==> src/rtl/en_reg_fifo_if.sv <==
// Handshake bundle for en_reg_fifo: producer/consumer requests plus the
// head-of-queue data and status flags.
interface en_reg_fifo_if #(
    parameter int WIDTH = 8,
    parameter int DEPTH = 4
);
    localparam int CW = $clog2(DEPTH + 1);

    logic             flush;
    logic             wr_en;
    logic [WIDTH-1:0] D;
    logic             rd_en;
    logic [WIDTH-1:0] Q;
    logic             empty;
    logic             full;
    logic [CW-1:0]    count;
    logic             overflow;
    logic             underflow;

    modport master (
        output flush, wr_en, D, rd_en,
        input  Q, empty, full, count, overflow, underflow
    );

    modport slave (
        input  flush, wr_en, D, rd_en,
        output Q, empty, full, count, overflow, underflow
    );
endinterface

==> src/rtl/en_reg_fifo.sv <==
// DEPTH x WIDTH enable-register FIFO with show-ahead head data, occupancy
// count, full/empty flags, synchronous flush and registered error pulses.
module en_reg_fifo #(
    parameter int  WIDTH = 8,
    parameter int  DEPTH = 4,
    localparam int CW    = $clog2(DEPTH + 1)
) (
    input  logic         clk,
    input  logic         CLRN,
    en_reg_fifo_if.slave bus
);
    localparam int PW = (DEPTH > 1) ? $clog2(DEPTH) : 1;

    logic [PW-1:0]    wr_ptr_q, wr_ptr_d;
    logic [PW-1:0]    rd_ptr_q, rd_ptr_d;
    logic [CW-1:0]    count_q, count_d;
    logic             ovf_q, ovf_d;
    logic             unf_q, unf_d;
    logic [WIDTH-1:0] mem_q [DEPTH];
    logic [DEPTH-1:0] we;
    logic             empty_w, full_w;
    logic             push, pop;

    // Wrap by compare so non-power-of-two depths never reach unused slots.
    function automatic logic [PW-1:0] ptr_inc(input logic [PW-1:0] p);
        return (p == PW'(DEPTH - 1)) ? '0 : p + PW'(1);
    endfunction

    assign empty_w = (count_q == '0);
    assign full_w  = (count_q == CW'(DEPTH));

    always_comb begin
        push = bus.wr_en && (!full_w || bus.rd_en) && !bus.flush;
        pop  = bus.rd_en && !empty_w && !bus.flush;
    end

    always_comb begin
        wr_ptr_d = wr_ptr_q;
        rd_ptr_d = rd_ptr_q;
        count_d  = count_q;
        ovf_d    = 1'b0;
        unf_d    = 1'b0;
        if (bus.flush) begin
            wr_ptr_d = '0;
            rd_ptr_d = '0;
            count_d  = '0;
        end else begin
            ovf_d = bus.wr_en && full_w && !bus.rd_en;
            unf_d = bus.rd_en && empty_w;
            if (push) wr_ptr_d = ptr_inc(wr_ptr_q);
            if (pop)  rd_ptr_d = ptr_inc(rd_ptr_q);
            if (push && !pop)      count_d = count_q + CW'(1);
            else if (pop && !push) count_d = count_q - CW'(1);
        end
    end

    always_comb begin
        we = '0;
        for (int unsigned i = 0; i < DEPTH; i++) begin
            we[i] = push && (wr_ptr_q == PW'(i));
        end
    end

    always_ff @(posedge clk or negedge CLRN) begin
        if (!CLRN) begin
            wr_ptr_q <= '0;
            rd_ptr_q <= '0;
            count_q  <= '0;
            ovf_q    <= 1'b0;
            unf_q    <= 1'b0;
        end else begin
            wr_ptr_q <= wr_ptr_d;
            rd_ptr_q <= rd_ptr_d;
            count_q  <= count_d;
            ovf_q    <= ovf_d;
            unf_q    <= unf_d;
        end
    end

    for (genvar g = 0; g < DEPTH; g++) begin : g_entry
        always_ff @(posedge clk or negedge CLRN) begin
            if (!CLRN)      mem_q[g] <= '0;
            else if (we[g]) mem_q[g] <= bus.D;
        end
    end

    assign bus.Q         = empty_w ? '0 : mem_q[rd_ptr_q];
    assign bus.empty     = empty_w;
    assign bus.full      = full_w;
    assign bus.count     = count_q;
    assign bus.overflow  = ovf_q;
    assign bus.underflow = unf_q;
endmodule

==> src/flat_wrapper.sv <==
// flat-port wrapper written by rule: the top's interface ports become plain ports
module en_reg_fifo_flat 
#(
    parameter int  WIDTH = 8,
    parameter int  DEPTH = 4,
    localparam int CW    = $clog2(DEPTH + 1)
)
  (clk, CLRN, bus_flush, bus_wr_en, bus_D, bus_rd_en, bus_Q, bus_empty, bus_full, bus_count, bus_overflow, bus_underflow);
  en_reg_fifo_if #(.WIDTH(WIDTH), .DEPTH(DEPTH)) bus_i ();
  input  logic clk;
  input  logic CLRN;
  input wire logic [$bits(bus_i.flush)-1:0] bus_flush;
  input wire logic [$bits(bus_i.wr_en)-1:0] bus_wr_en;
  input wire logic [$bits(bus_i.D)-1:0] bus_D;
  input wire logic [$bits(bus_i.rd_en)-1:0] bus_rd_en;
  output wire logic [$bits(bus_i.Q)-1:0] bus_Q;
  output wire logic [$bits(bus_i.empty)-1:0] bus_empty;
  output wire logic [$bits(bus_i.full)-1:0] bus_full;
  output wire logic [$bits(bus_i.count)-1:0] bus_count;
  output wire logic [$bits(bus_i.overflow)-1:0] bus_overflow;
  output wire logic [$bits(bus_i.underflow)-1:0] bus_underflow;
  assign bus_i.flush = bus_flush;
  assign bus_i.wr_en = bus_wr_en;
  assign bus_i.D = bus_D;
  assign bus_i.rd_en = bus_rd_en;
  assign bus_Q = bus_i.Q;
  assign bus_empty = bus_i.empty;
  assign bus_full = bus_i.full;
  assign bus_count = bus_i.count;
  assign bus_overflow = bus_i.overflow;
  assign bus_underflow = bus_i.underflow;
  en_reg_fifo #(.WIDTH(WIDTH), .DEPTH(DEPTH)) u_core (.clk(clk), .CLRN(CLRN), .bus(bus_i));
endmodule
==> config.mk <==
export PLATFORM = ihp-sg13g2
export DESIGN_NAME = en_reg_fifo_flat
export DESIGN_NICKNAME = d
export VERILOG_FILES = /design/src/rtl/en_reg_fifo_if.sv /design/src/rtl/en_reg_fifo.sv /design/src/flat_wrapper.sv
export SDC_FILE = /design/constraint.sdc
export NUM_CORES = 1
export LEC_CHECK = 0
export BUFFER_PORTS_ARGS = -buffer_cell sg13g2_buf_2
export CORE_UTILIZATION = 50
export DETAILED_ROUTE_END_ITERATION = 16
export GPL_TIMING_DRIVEN = 0
export PLACE_DENSITY = 0.79
export SLEW_MARGIN = 10
export SYNTH_ARGS = -nofsm -noshare
export SYNTH_HDL_FRONTEND = slang
export SYNTH_SLANG_ARGS = --single-unit
export TNS_END_PERCENT = 20
==> constraint.sdc <==
create_clock -name clk -period 2.8 [get_ports clk]
set_input_delay 0.28 -clock clk [delete_from_list [all_inputs] [get_ports clk]]
set_output_delay 0.28 -clock clk [all_outputs]
set_load 0.01 [all_outputs]
; Word-level counts from Yosys, hierarchy flattened
; Cells that the tools add are included.
[totals]
output_inout_bits = 15
word_cells = 60
register_bits = 41
[classes]
n_lt_le_gt_ge = 1
reduce_logical = 25
bitwise = 1
mux = 15
add_sub_neg = 4
n_eq_ne = 5
[op_table]
columns = operator, n
row1 = 2-to-1 mux 8 bit, 3
row2 = binary-select mux 8 bit (select 2 bit), 1
row3 = logical AND 1 bit, 13
row4 = 2-to-1 mux 2 bit, 6
row5 = 2-to-1 mux 3 bit, 3
row6 = "equality test 2 bit, second input constant", 3
row7 = logical NOT 1 bit, 6
row8 = "adder 2 x 1 -> 2 bit, second input constant", 2
row9 = nonzero test 2 bit, 2
row10 = "adder 3 x 1 -> 3 bit, second input constant", 1
row11 = "equality test 3 bit, second input constant", 1
row12 = ">= comparator 3 bit, second input constant", 1
row13 = logical NOT 3 bit, 1
row14 = inverter 2 -> 3 bit, 1
row15 = nonzero test 3 bit, 1
row16 = "subtractor 3 x 1 -> 3 bit, second input constant", 1
row17 = "equality test 2 x 1 -> 1 bit, second input constant", 1
row18 = logical NOT 2 bit, 1
row19 = 2-to-1 mux 1 bit, 2
row20 = logical OR 1 bit, 1

; Longest topological paths before layout
; Gate-level depths: netlist of run 1.
[logic_depth]
depth_word = 10
ltp_mapped = 6
mapped_depth_nobuf = 4

; Least setup slack after synthesis of run 1
; OpenSTA, ideal clock, no wires.
[synth_timing]
kind = input-to-reg
start = in bus_flush
end = reg u_core.mem_q[0] (netlist name)
path_buffers = 2
cell_stages = 6
setup_time_ns = 0.122
path_slack_ns = 1.738
arrival_time_ns = 0.940
path_cell_list = buf_8 > nand2b_1 > a21oi_2 > and3_1 > buf_8 > mux2_1
[synth_between]
elab_chain_cells = 3
[synth_rtl]
columns = element, line_no
row1 = start: declaration, flat_wrapper.sv:12  ; input wire logic [$bits(bus_i.flush)-1:0] bus_flush;
row2 = logical NOT 1 bit, en_reg_fifo.sv:33  ; push = bus.wr_en && (!full_w || bus.rd_en) && !bus.flush;
row3 = logical AND 1 bit, en_reg_fifo.sv:33
row4 = logical AND 1 bit, en_reg_fifo.sv:60  ; we[i] = push && (wr_ptr_q == PW'(i));
row5 = end signal: indexed assignment, en_reg_fifo.sv:83  ; else if (we[g]) mem_q[g] <= bus.D;
row6 = end: declaration, en_reg_fifo.sv:19  ; logic [WIDTH-1:0] mem_q [DEPTH];
; Every way passes these cells.
; A chain may end at the register's enable or synchronous reset.

; Final worst setup path of run 1
[layout_timing]
start = reg u_core.count_q[1], in the netlist u_core.bus.count[1]
end = out bus_Q[4]
[layout_between]
elab_chain_cells = 2
[layout_rtl]
columns = element, line_no
row1 = start: declaration, en_reg_fifo.sv:16  ; logic [CW-1:0] count_q, count_d;
row2 = start signal: assignment, en_reg_fifo.sv:74  ; count_q <= count_d;
row3 = logical NOT 3 bit, en_reg_fifo.sv:29  ; assign empty_w = (count_q == '0);
row4 = 2-to-1 mux 8 bit, en_reg_fifo.sv:87  ; assign bus.Q = empty_w ? '0 : mem_q[rd_ptr_q];
row5 = end: declaration, flat_wrapper.sv:16  ; output wire logic [$bits(bus_i.Q)-1:0] bus_Q;
; Every way passes these cells.

==> flow_summary.ini, run 1 <==
[grt]
grt_max_degree = 9
antenna_found_initial = 0
grt_pass1_wl_um = 10200
grt_pass1_vias = 1451
gr-total-overflow = 0
track_usage = 0.0657

[critical_path]
crit_type = register to output pin
setup.worst_path.end_class = output pin
r2r_setup_slack_ns = 1.38
required_ns = 2.52
crit_arrival_ns = 1.37
worstPathMaxFanout = 8
start_kind = register

[placement]
io_buffer_count = 26
place_congestion = 0.452
place_hpwl_um = 4860

[pwr]
power_density_mw_per_mm2 = 364
p_total_w = 0.00149
vdd_drop_max_uv = 1740
p_leak_nw = 206

[clock_network]
ctsResizeCount = 0
clk_latency_ns = 0.22
clock_sinks = 41
path_clk_slew_ns = 0.05
cts_htree_levels = 3
clock_path_buffers = 2
cts_made_buffers = 9
postCtsHoldBufs = 0
cts_tree = done
cts_root_buf = buf_4
post-cts-setup-buffers = 0

[sta]
rsz0062_at_grt = false
setup_viol = 0
fin_skew_ns = 0.00634
drv_fanout = 0
max_freq_mhz = 605
drv_slew = 0
period_share = 0.590
min_period_ns = 1.65
relSlewSlack = 0.847
hold_violations = 0
worst_pin_slew_ns = 0.384
tns_ns = 0

[routing]
drt_iter0_drc = 99
metal3_length_um = 2530
wl_um = 6360
wl_per_cell_um = 31.0
post-route-drc-count = 0
num_vias = 1301
dr.pass1.iters = 4
ant_nets = 0
top_layer_used = Metal4
wl_metal2_um = 3710
vias_per_cell = 6.35
wl_metal4_um = 120

[die]
dieArea_mm2 = 0.0143
die_h_um = 120
taps = 0
core_mm2 = 0.00699
start_util = 0.514
num_rows = 22
io_pins = 28
die_width_um = 120

[synthesis]
yosys-top-cells-area = dfrbpq_1 56%, mux2_1 17%, mux4_1 8.5%
syn_area_per_cell_um2 = 24.4
yosysSeqAreaShare = 0.560
synth_cell_type_count = 29
synth_top_area_share = 0.560
synth_top_flop_cell = dfrbpq_1
syn_nets = 160
syn_area_mm2 = 0.00359
yosys_register_bits = 41
yosysTopAreaCell = dfrbpq_1
synthCells = 147
ys_warn_count = 1

[status]
outcome = finished clean

[final_layout]
finalNetCount = 213
final_cell_mix = 41 x dfrbpq_1, 33 x mux2_1, 27 x buf_2, 19 x buf_1, 13 x nor2b_1
nFillCells = 355
antenna_cells = 0
final_common_cell = dfrbpq_1
areaGrowthSynthToFinish_pct = 14.5
drive_above_1_share = 0.220

[run]
maxCapViolations = 0

[hold_path]
hold_class = primary input to register
==> state kept, by name, summed over array words and instances (netlist names) <==
| signal | cells |
|---|---|
| u_core.bus.count | 3 |
| u_core.bus.overflow | 1 |
| u_core.bus.underflow | 1 |
| u_core.mem_q | 32 |
| u_core.rd_ptr_q | 2 |
| u_core.wr_ptr_q | 2 |
==> cell families after synthesis <==
| family | count (synthesis) | share of synthesized area |
|---|---|---|
| AOI/OAI and AO/OA | 9 | 0.0273 |
| xor gates and xnor gates | 3 | 0.0121 |
| buffers and inverters | 10 | 0.0354 |
| DFF | 41 | 0.560 |
| muxes | 41 | 0.252 |
| and+or+nand+nor | 43 | 0.113 |
==> layout make-up <==
class                           instances  area [um2]  share of cell area
Timing Repair Buffer                   42         352              0.0857
Sequential cell                        41        2010               0.489
Clock inverter                          7        38.1             0.00928
Buffer                                  9         122              0.0296
Clock buffer                            9         131              0.0318
Multi-Input combinational cell         96        1450               0.353
Inverter                                1        5.44             0.00133
==> worst paths after layout <==
check	start	end	cells after the start
setup / recovery	u_core.bus.count[1]	bus_Q[4]	7
max in group asynchronous	CLRN	u_core.mem_q[14]	4
hold reg to reg	u_core.bus.count[0]	u_core.bus.count[0]	1
setup reg to reg	u_core.bus.count[1]	u_core.mem_q[21]	8
min in group asynchronous	CLRN	u_core.mem_q[30]	2
hold / removal	bus_flush	u_core.rd_ptr_q[1]	2
==> worst max-delay path, cell delays in order, from the launching register on <==
cell      delay [ns]
dfrbpq_1        0.19
buf_4           0.08
buf_1           0.13
nor3_1          0.20
buf_1           0.17
buf_1           0.21
nor2b_1         0.07
buf_2           0.09
==> cell usage after synthesis, drive strengths merged, types with 2 or more instances <==
cell     n
xnor2    2
nor2     8
buf      9
or2      2
nor2b   14
dfrbpq  41
mux4     8
and4     2
mux2    33
nand2b   3
nand3b   3
a21oi    6
and2     3
a221oi   2
nand2    4
==> power breakdown <==
group	total (W)	switching, W	internal [W]
registers	0.00101	0.0000475	0.000967
logic	0.000220	0.0000790	0.000140
clock network	0.000260	0.000134	0.000126
==> per-layer routing <==
layer,GRT usage,up-vias
Metal2,0.177,604
Metal4,0,0
Metal1,-,677
Metal3,0.0955,20
Metal5,0,-
==> stage by stage <==
stage          utilization  worst slack, ns  hold WS, ns  instances  area, um2
4_1_cts              0.588             1.13        0.158        205       4110
2_1_floorplan            -             1.74        0.299        147       3590
3_5_place_dp         0.564             1.30        0.293        189       3940
5_1_grt              0.588             1.02        0.144        205       4110
6_report             0.588             1.15        0.160        205       4110
3_3_place_gp         0.547             1.67        0.308        173       3820
Power figures use the tool's default switching activity.
==> inputs of run 2 (changes only) <==
Clock period 2.8 ns to 1.6 ns, I/O delays scaled along.
==> run 2 against run 1 <==
First-iteration DRC count grew 6.1%. Global-route usage stayed put. Power increased by 75%. Via count up 0.23%. Sequential cell count stayed put. Non-clock buffer count unchanged. Routed wire length about the same. Sequential share of layout area hardly changed. Die area unchanged. Sequential power up 76%. Final cell count unchanged. Critical endpoint unchanged. Largest cell class unchanged. Highest routed layer unchanged.
==> flow_summary.ini, run 2 (synthesized netlist as in run 1, its figures left out) <==
[critical_path]
start_kind = register
required_ns = 1.44
worstPathMaxFanout = 8
crit_arrival_ns = 1.33
r2r_start = u_core.bus.count[1]
setup.worst_path.end_class = output pin
r2r_end = u_core.mem_q[21]
r2r_setup_slack_ns = 0.18
reg2reg_depth = 8
crit_type = register to output pin

[routing]
wl_metal4_um = 134
wl_um = 6370
num_vias = 1304
metal3_length_um = 2540
ant_nets = 0
drt_iter0_drc = 105
post-route-drc-count = 0
wl_per_cell_um = 31.1
dr.pass1.iters = 4
wl_metal2_um = 3690
vias_per_cell = 6.36

[final_layout]
drive_above_1_share = 0.224
final_cell_mix = 41 x dfrbpq_1, 33 x mux2_1, 28 x buf_2, 18 x buf_1, 13 x nor2b_1
largest_reg_flops = 32
finalNetCount = 213
regMostFlops = u_core.mem_q
areaGrowthSynthToFinish_pct = 14.6
fin_cells = 205
final_common_cell = dfrbpq_1
antenna_cells = 0

[die]
num_rows = 22
die_h_um = 120
io_pins = 28
start_util = 0.514
dieArea_mm2 = 0.0143
die_width_um = 120
core_mm2 = 0.00699
taps = 0

[grt]
gr-total-overflow = 0
grt_pass1_wl_um = 10200
grt_pass1_vias = 1451
track_usage = 0.0657
grt_max_degree = 9
antenna_found_initial = 0

[sta]
drv_slew = 0
tns_ns = 0
min_period_ns = 1.49
rsz0062_at_grt = false
fin_skew_ns = 0.00395
period_share = 0.931
setup_viol = 0
relSlewSlack = 0.849
fin_hold_ws_ns = 0.0431
worst_pin_slew_ns = 0.378
drv_fanout = 0
setup_slack_ns = 0.110
hold_violations = 0
max_freq_mhz = 671

[placement]
io_buffer_count = 26
pre_cts_slack_ns = 0.194
dp_cells = 189
place_congestion = 0.452
place_hpwl_um = 4860

[hold_path]
hold_class = primary input to register
hp-start = bus_flush
worstHoldEndpoint = u_core.rd_ptr_q[1]
whs_path_depth = 2

[clock_network]
cts_tree = done
path_clk_slew_ns = 0.05
clk_latency_ns = 0.22
post-cts-setup-buffers = 0
cts_made_buffers = 9
clock_sinks = 41
cts_htree_levels = 3
clock_path_buffers = 2
cts_root_buf = buf_4
ctsResizeCount = 0
postCtsHoldBufs = 0

[pwr]
p_leak_nw = 206
power_density_mw_per_mm2 = 636
vdd_drop_max_uv = 3050
p_total_w = 0.00261

[run]
maxCapViolations = 0

[status]
outcome = finished clean
run 2: cell types whose count changed in the layout (fill, tap and decap cells not counted):
| cell | previous run | this run |
|---|---|---|
| buf_1 | 19 | 18 |
| buf_2 | 27 | 28 |
run 2: final cells by class:
class | count | area [um2]
inverters | 1 | 5.44
flip-flops and latches | 41 | 2010
multi-input cells | 96 | 1450
clock inverters | 7 | 38.1
fillers | 355 | 2880
repair buffers | 42 | 354
plain buffers | 9 | 122
clock buffers | 9 | 131
run 2: metrics by stage:
step                      instance area [um2]  utilization
final                                    4110        0.588
after global routing                     4110        0.588
after CTS                                4110        0.588
after detailed placement                 3940        0.564
after global placement                   3820        0.547
after floorplan                          3590            -
run 2: routing by layer:
metal   track usage  share of wire
Metal2        0.177           0.58
Metal3       0.0955           0.40
Metal4            0          0.021
Metal5            0              0
run 2: worst max path at each step:
| stage | startpoint | to | slack (ns) |
|---|---|---|---|
| 6_report | u_core.rd_ptr_q[0] | bus_Q[4] | 0.11 |
| 5_1_grt | u_core.rd_ptr_q[0] | bus_Q[3] | 0.01 |
| 4_1_cts | u_core.bus.count[1] | bus_Q[4] | 0.05 |
| 3_5_place_dp | u_core.bus.count[1] | u_core.mem_q[21] | 0.19 |
| 3_3_place_gp | u_core.bus.count[2] | u_core.mem_q[21] | 0.58 |
| 2_1_floorplan | u_core.bus.count[1] | u_core.mem_q[0] | 0.61 |
run 2: worst max-delay path, cell delays in order (launching register included):
cell      delay [ns]
dfrbpq_1        0.18
buf_2           0.11
buf_1           0.33
mux4_1          0.32
nor2b_1         0.08
buf_2           0.09
run 2: power breakdown:
group	switching, W	internal [W]	total [W]
registers	0.0000840	0.00169	0.00178
clock network	0.000232	0.000220	0.000452
logic	0.000139	0.000246	0.000385
total	0.000455	0.00216	0.00261
==> inputs of run 3 (changes only) <==
Settings changed: SETUP_SLACK_MARGIN from default to 0.2.
==> run 3 against run 2 <==
Power is 0.31% higher. Critical endpoint is now u_core.mem_q[21]. Utilization is 0.36 points higher. Final area is 0.62% higher.
==> flow_summary.ini, run 3 (synthesized netlist as in run 1, its figures left out) <==
[die]
dieArea_mm2 = 0.0143
core_mm2 = 0.00699
die_width_um = 120
io_pins = 28
num_rows = 22
taps = 0
die_h_um = 120
start_util = 0.514

[sta]
setup_slack_ns = 0.289
min_period_ns = 1.31
period_share = 0.820
setup_viol = 0
worst_pin_slew_ns = 0.281
fin_skew_ns = 0.00410
drv_fanout = 0
tns_ns = 0
drv_slew = 0
rsz0062_at_grt = false
relSlewSlack = 0.888
max_freq_mhz = 763
hold_violations = 0

[routing]
wl_per_cell_um = 31.7
dr.pass1.iters = 4
drt_iter0_drc = 118
post-route-drc-count = 0
wl_um = 6500
vias_per_cell = 6.50
num_vias = 1332
ant_nets = 0

[final_layout]
final_cell_mix = 41 x dfrbpq_1, 33 x mux2_1, 30 x buf_2, 14 x buf_4, 14 x buf_1
regMostFlops = u_core.mem_q
antenna_cells = 0
drive_above_1_share = 0.249
areaGrowthSynthToFinish_pct = 15.3
final_common_cell = dfrbpq_1
largest_reg_flops = 32
finalNetCount = 213
nFillCells = 354

[hold_path]
hold_class = primary input to register

[critical_path]
max_stage_delay_ns = 0.20
cp_cell_sequence = buf_1, nor2_2, a21oi_2, nand3b_1, buf_4, buf_2, mux2_1
start_kind = register
required_ns = 1.71
crit_type = register to register
setup.worst_path.end_class = register
worstPathMaxFanout = 8
crit_slowest_cell = dfrbpq_1
crit_family = buffers and inverters
critPathBufInv = 3
crit_arrival_ns = 1.42

[grt]
gr-total-overflow = 0
grt_pass1_vias = 1466
grt_max_degree = 9
antenna_found_initial = 0
track_usage = 0.0670
grt_pass1_wl_um = 10300

[placement]
io_buffer_count = 26
place_hpwl_um = 4860
pre_cts_slack_ns = 0.194
place_congestion = 0.452

[pwr]
p_leak_nw = 205
power_density_mw_per_mm2 = 634
vdd_drop_max_uv = 3050

[clock_network]
clock_sinks = 41
cts_made_buffers = 9
clock_path_buffers = 2
cts_htree_levels = 3
path_clk_slew_ns = 0.05
clk_latency_ns = 0.22
cts_root_buf = buf_4
post-cts-setup-buffers = 0
cts_tree = done

[status]
outcome = finished clean

[run]
maxCapViolations = 0
-- run 3: worst reg2reg max path, delay by kind of cell (launching register included) --
kind,cells,stage delay (ns)
buffers and inverters,3,0.43
AOI/OAI and AO/OA,1,0.14
and+or+nand+nor,2,0.26
DFF,1,0.20
muxes,1,0.16
-- run 3: layout make-up --
| cell class | count | area [um2] | area share |
|---|---|---|---|
| Buffer | 9 | 123 | 0.0298 |
| Clock buffer | 9 | 131 | 0.0316 |
| Clock inverter | 7 | 38.1 | 0.00921 |
| Inverter | 1 | 5.44 | 0.00132 |
| Multi-Input combinational cell | 96 | 1460 | 0.353 |
| Sequential cell | 41 | 2010 | 0.486 |
| Timing Repair Buffer | 42 | 370 | 0.0895 |
-- run 3: final timing paths --
path	startpoint	to	slack (ns)	cells after the start
setup / recovery	u_core.bus.count[0]	u_core.mem_q[21]	0.29	7
min in group asynchronous	CLRN	u_core.mem_q[30]	0.24	2
hold / removal	bus_flush	u_core.rd_ptr_q[1]	0.04	2
setup reg to reg	u_core.bus.count[0]	u_core.mem_q[21]	0.29	7
max in group asynchronous	CLRN	u_core.mem_q[25]	0.79	4
hold reg to reg	u_core.bus.count[0]	u_core.bus.count[0]	0.32	1
-- run 3: layer usage --
metal	vias to the layer above	GRT usage	routed length, um
Metal1	678	-	-
Metal2	612	0.179	3680
Metal3	42	0.0958	2540
Metal4	0	0.00434	280
Metal5	-	0	0
-- run 3: metrics by stage --
stage	hold slack (ns)	instances	power, W	utilization	cell area (um2)
3_5_place_dp	0.277	189	0.00218	0.564	3940
6_report	0.0424	205	0.00262	0.592	4140
4_1_cts	0.0380	205	0.00263	0.590	4120
5_1_grt	0.0240	205	0.00272	0.592	4140
2_1_floorplan	0.257	147	0.00204	-	3590
3_3_place_gp	0.293	173	0.00213	0.547	3820
-- run 3: where the power goes --
| group | internal (W) | switching [W] | total [W] |
|---|---|---|---|
| Clock | 0.000220 | 0.000233 | 0.000453 |
| Sequential | 0.00169 | 0.0000853 | 0.00178 |
| Combinational | 0.000250 | 0.000141 | 0.000391 |
| Total | 0.00216 | 0.000459 | 0.00262 |
-- run 3: timing repair --
item,CTS,global route
hold endpoints to repair,0,0
cloned,0,0
hold buffers,0,0
setup endpoints to repair,14,14
gates resized for setup,4,4
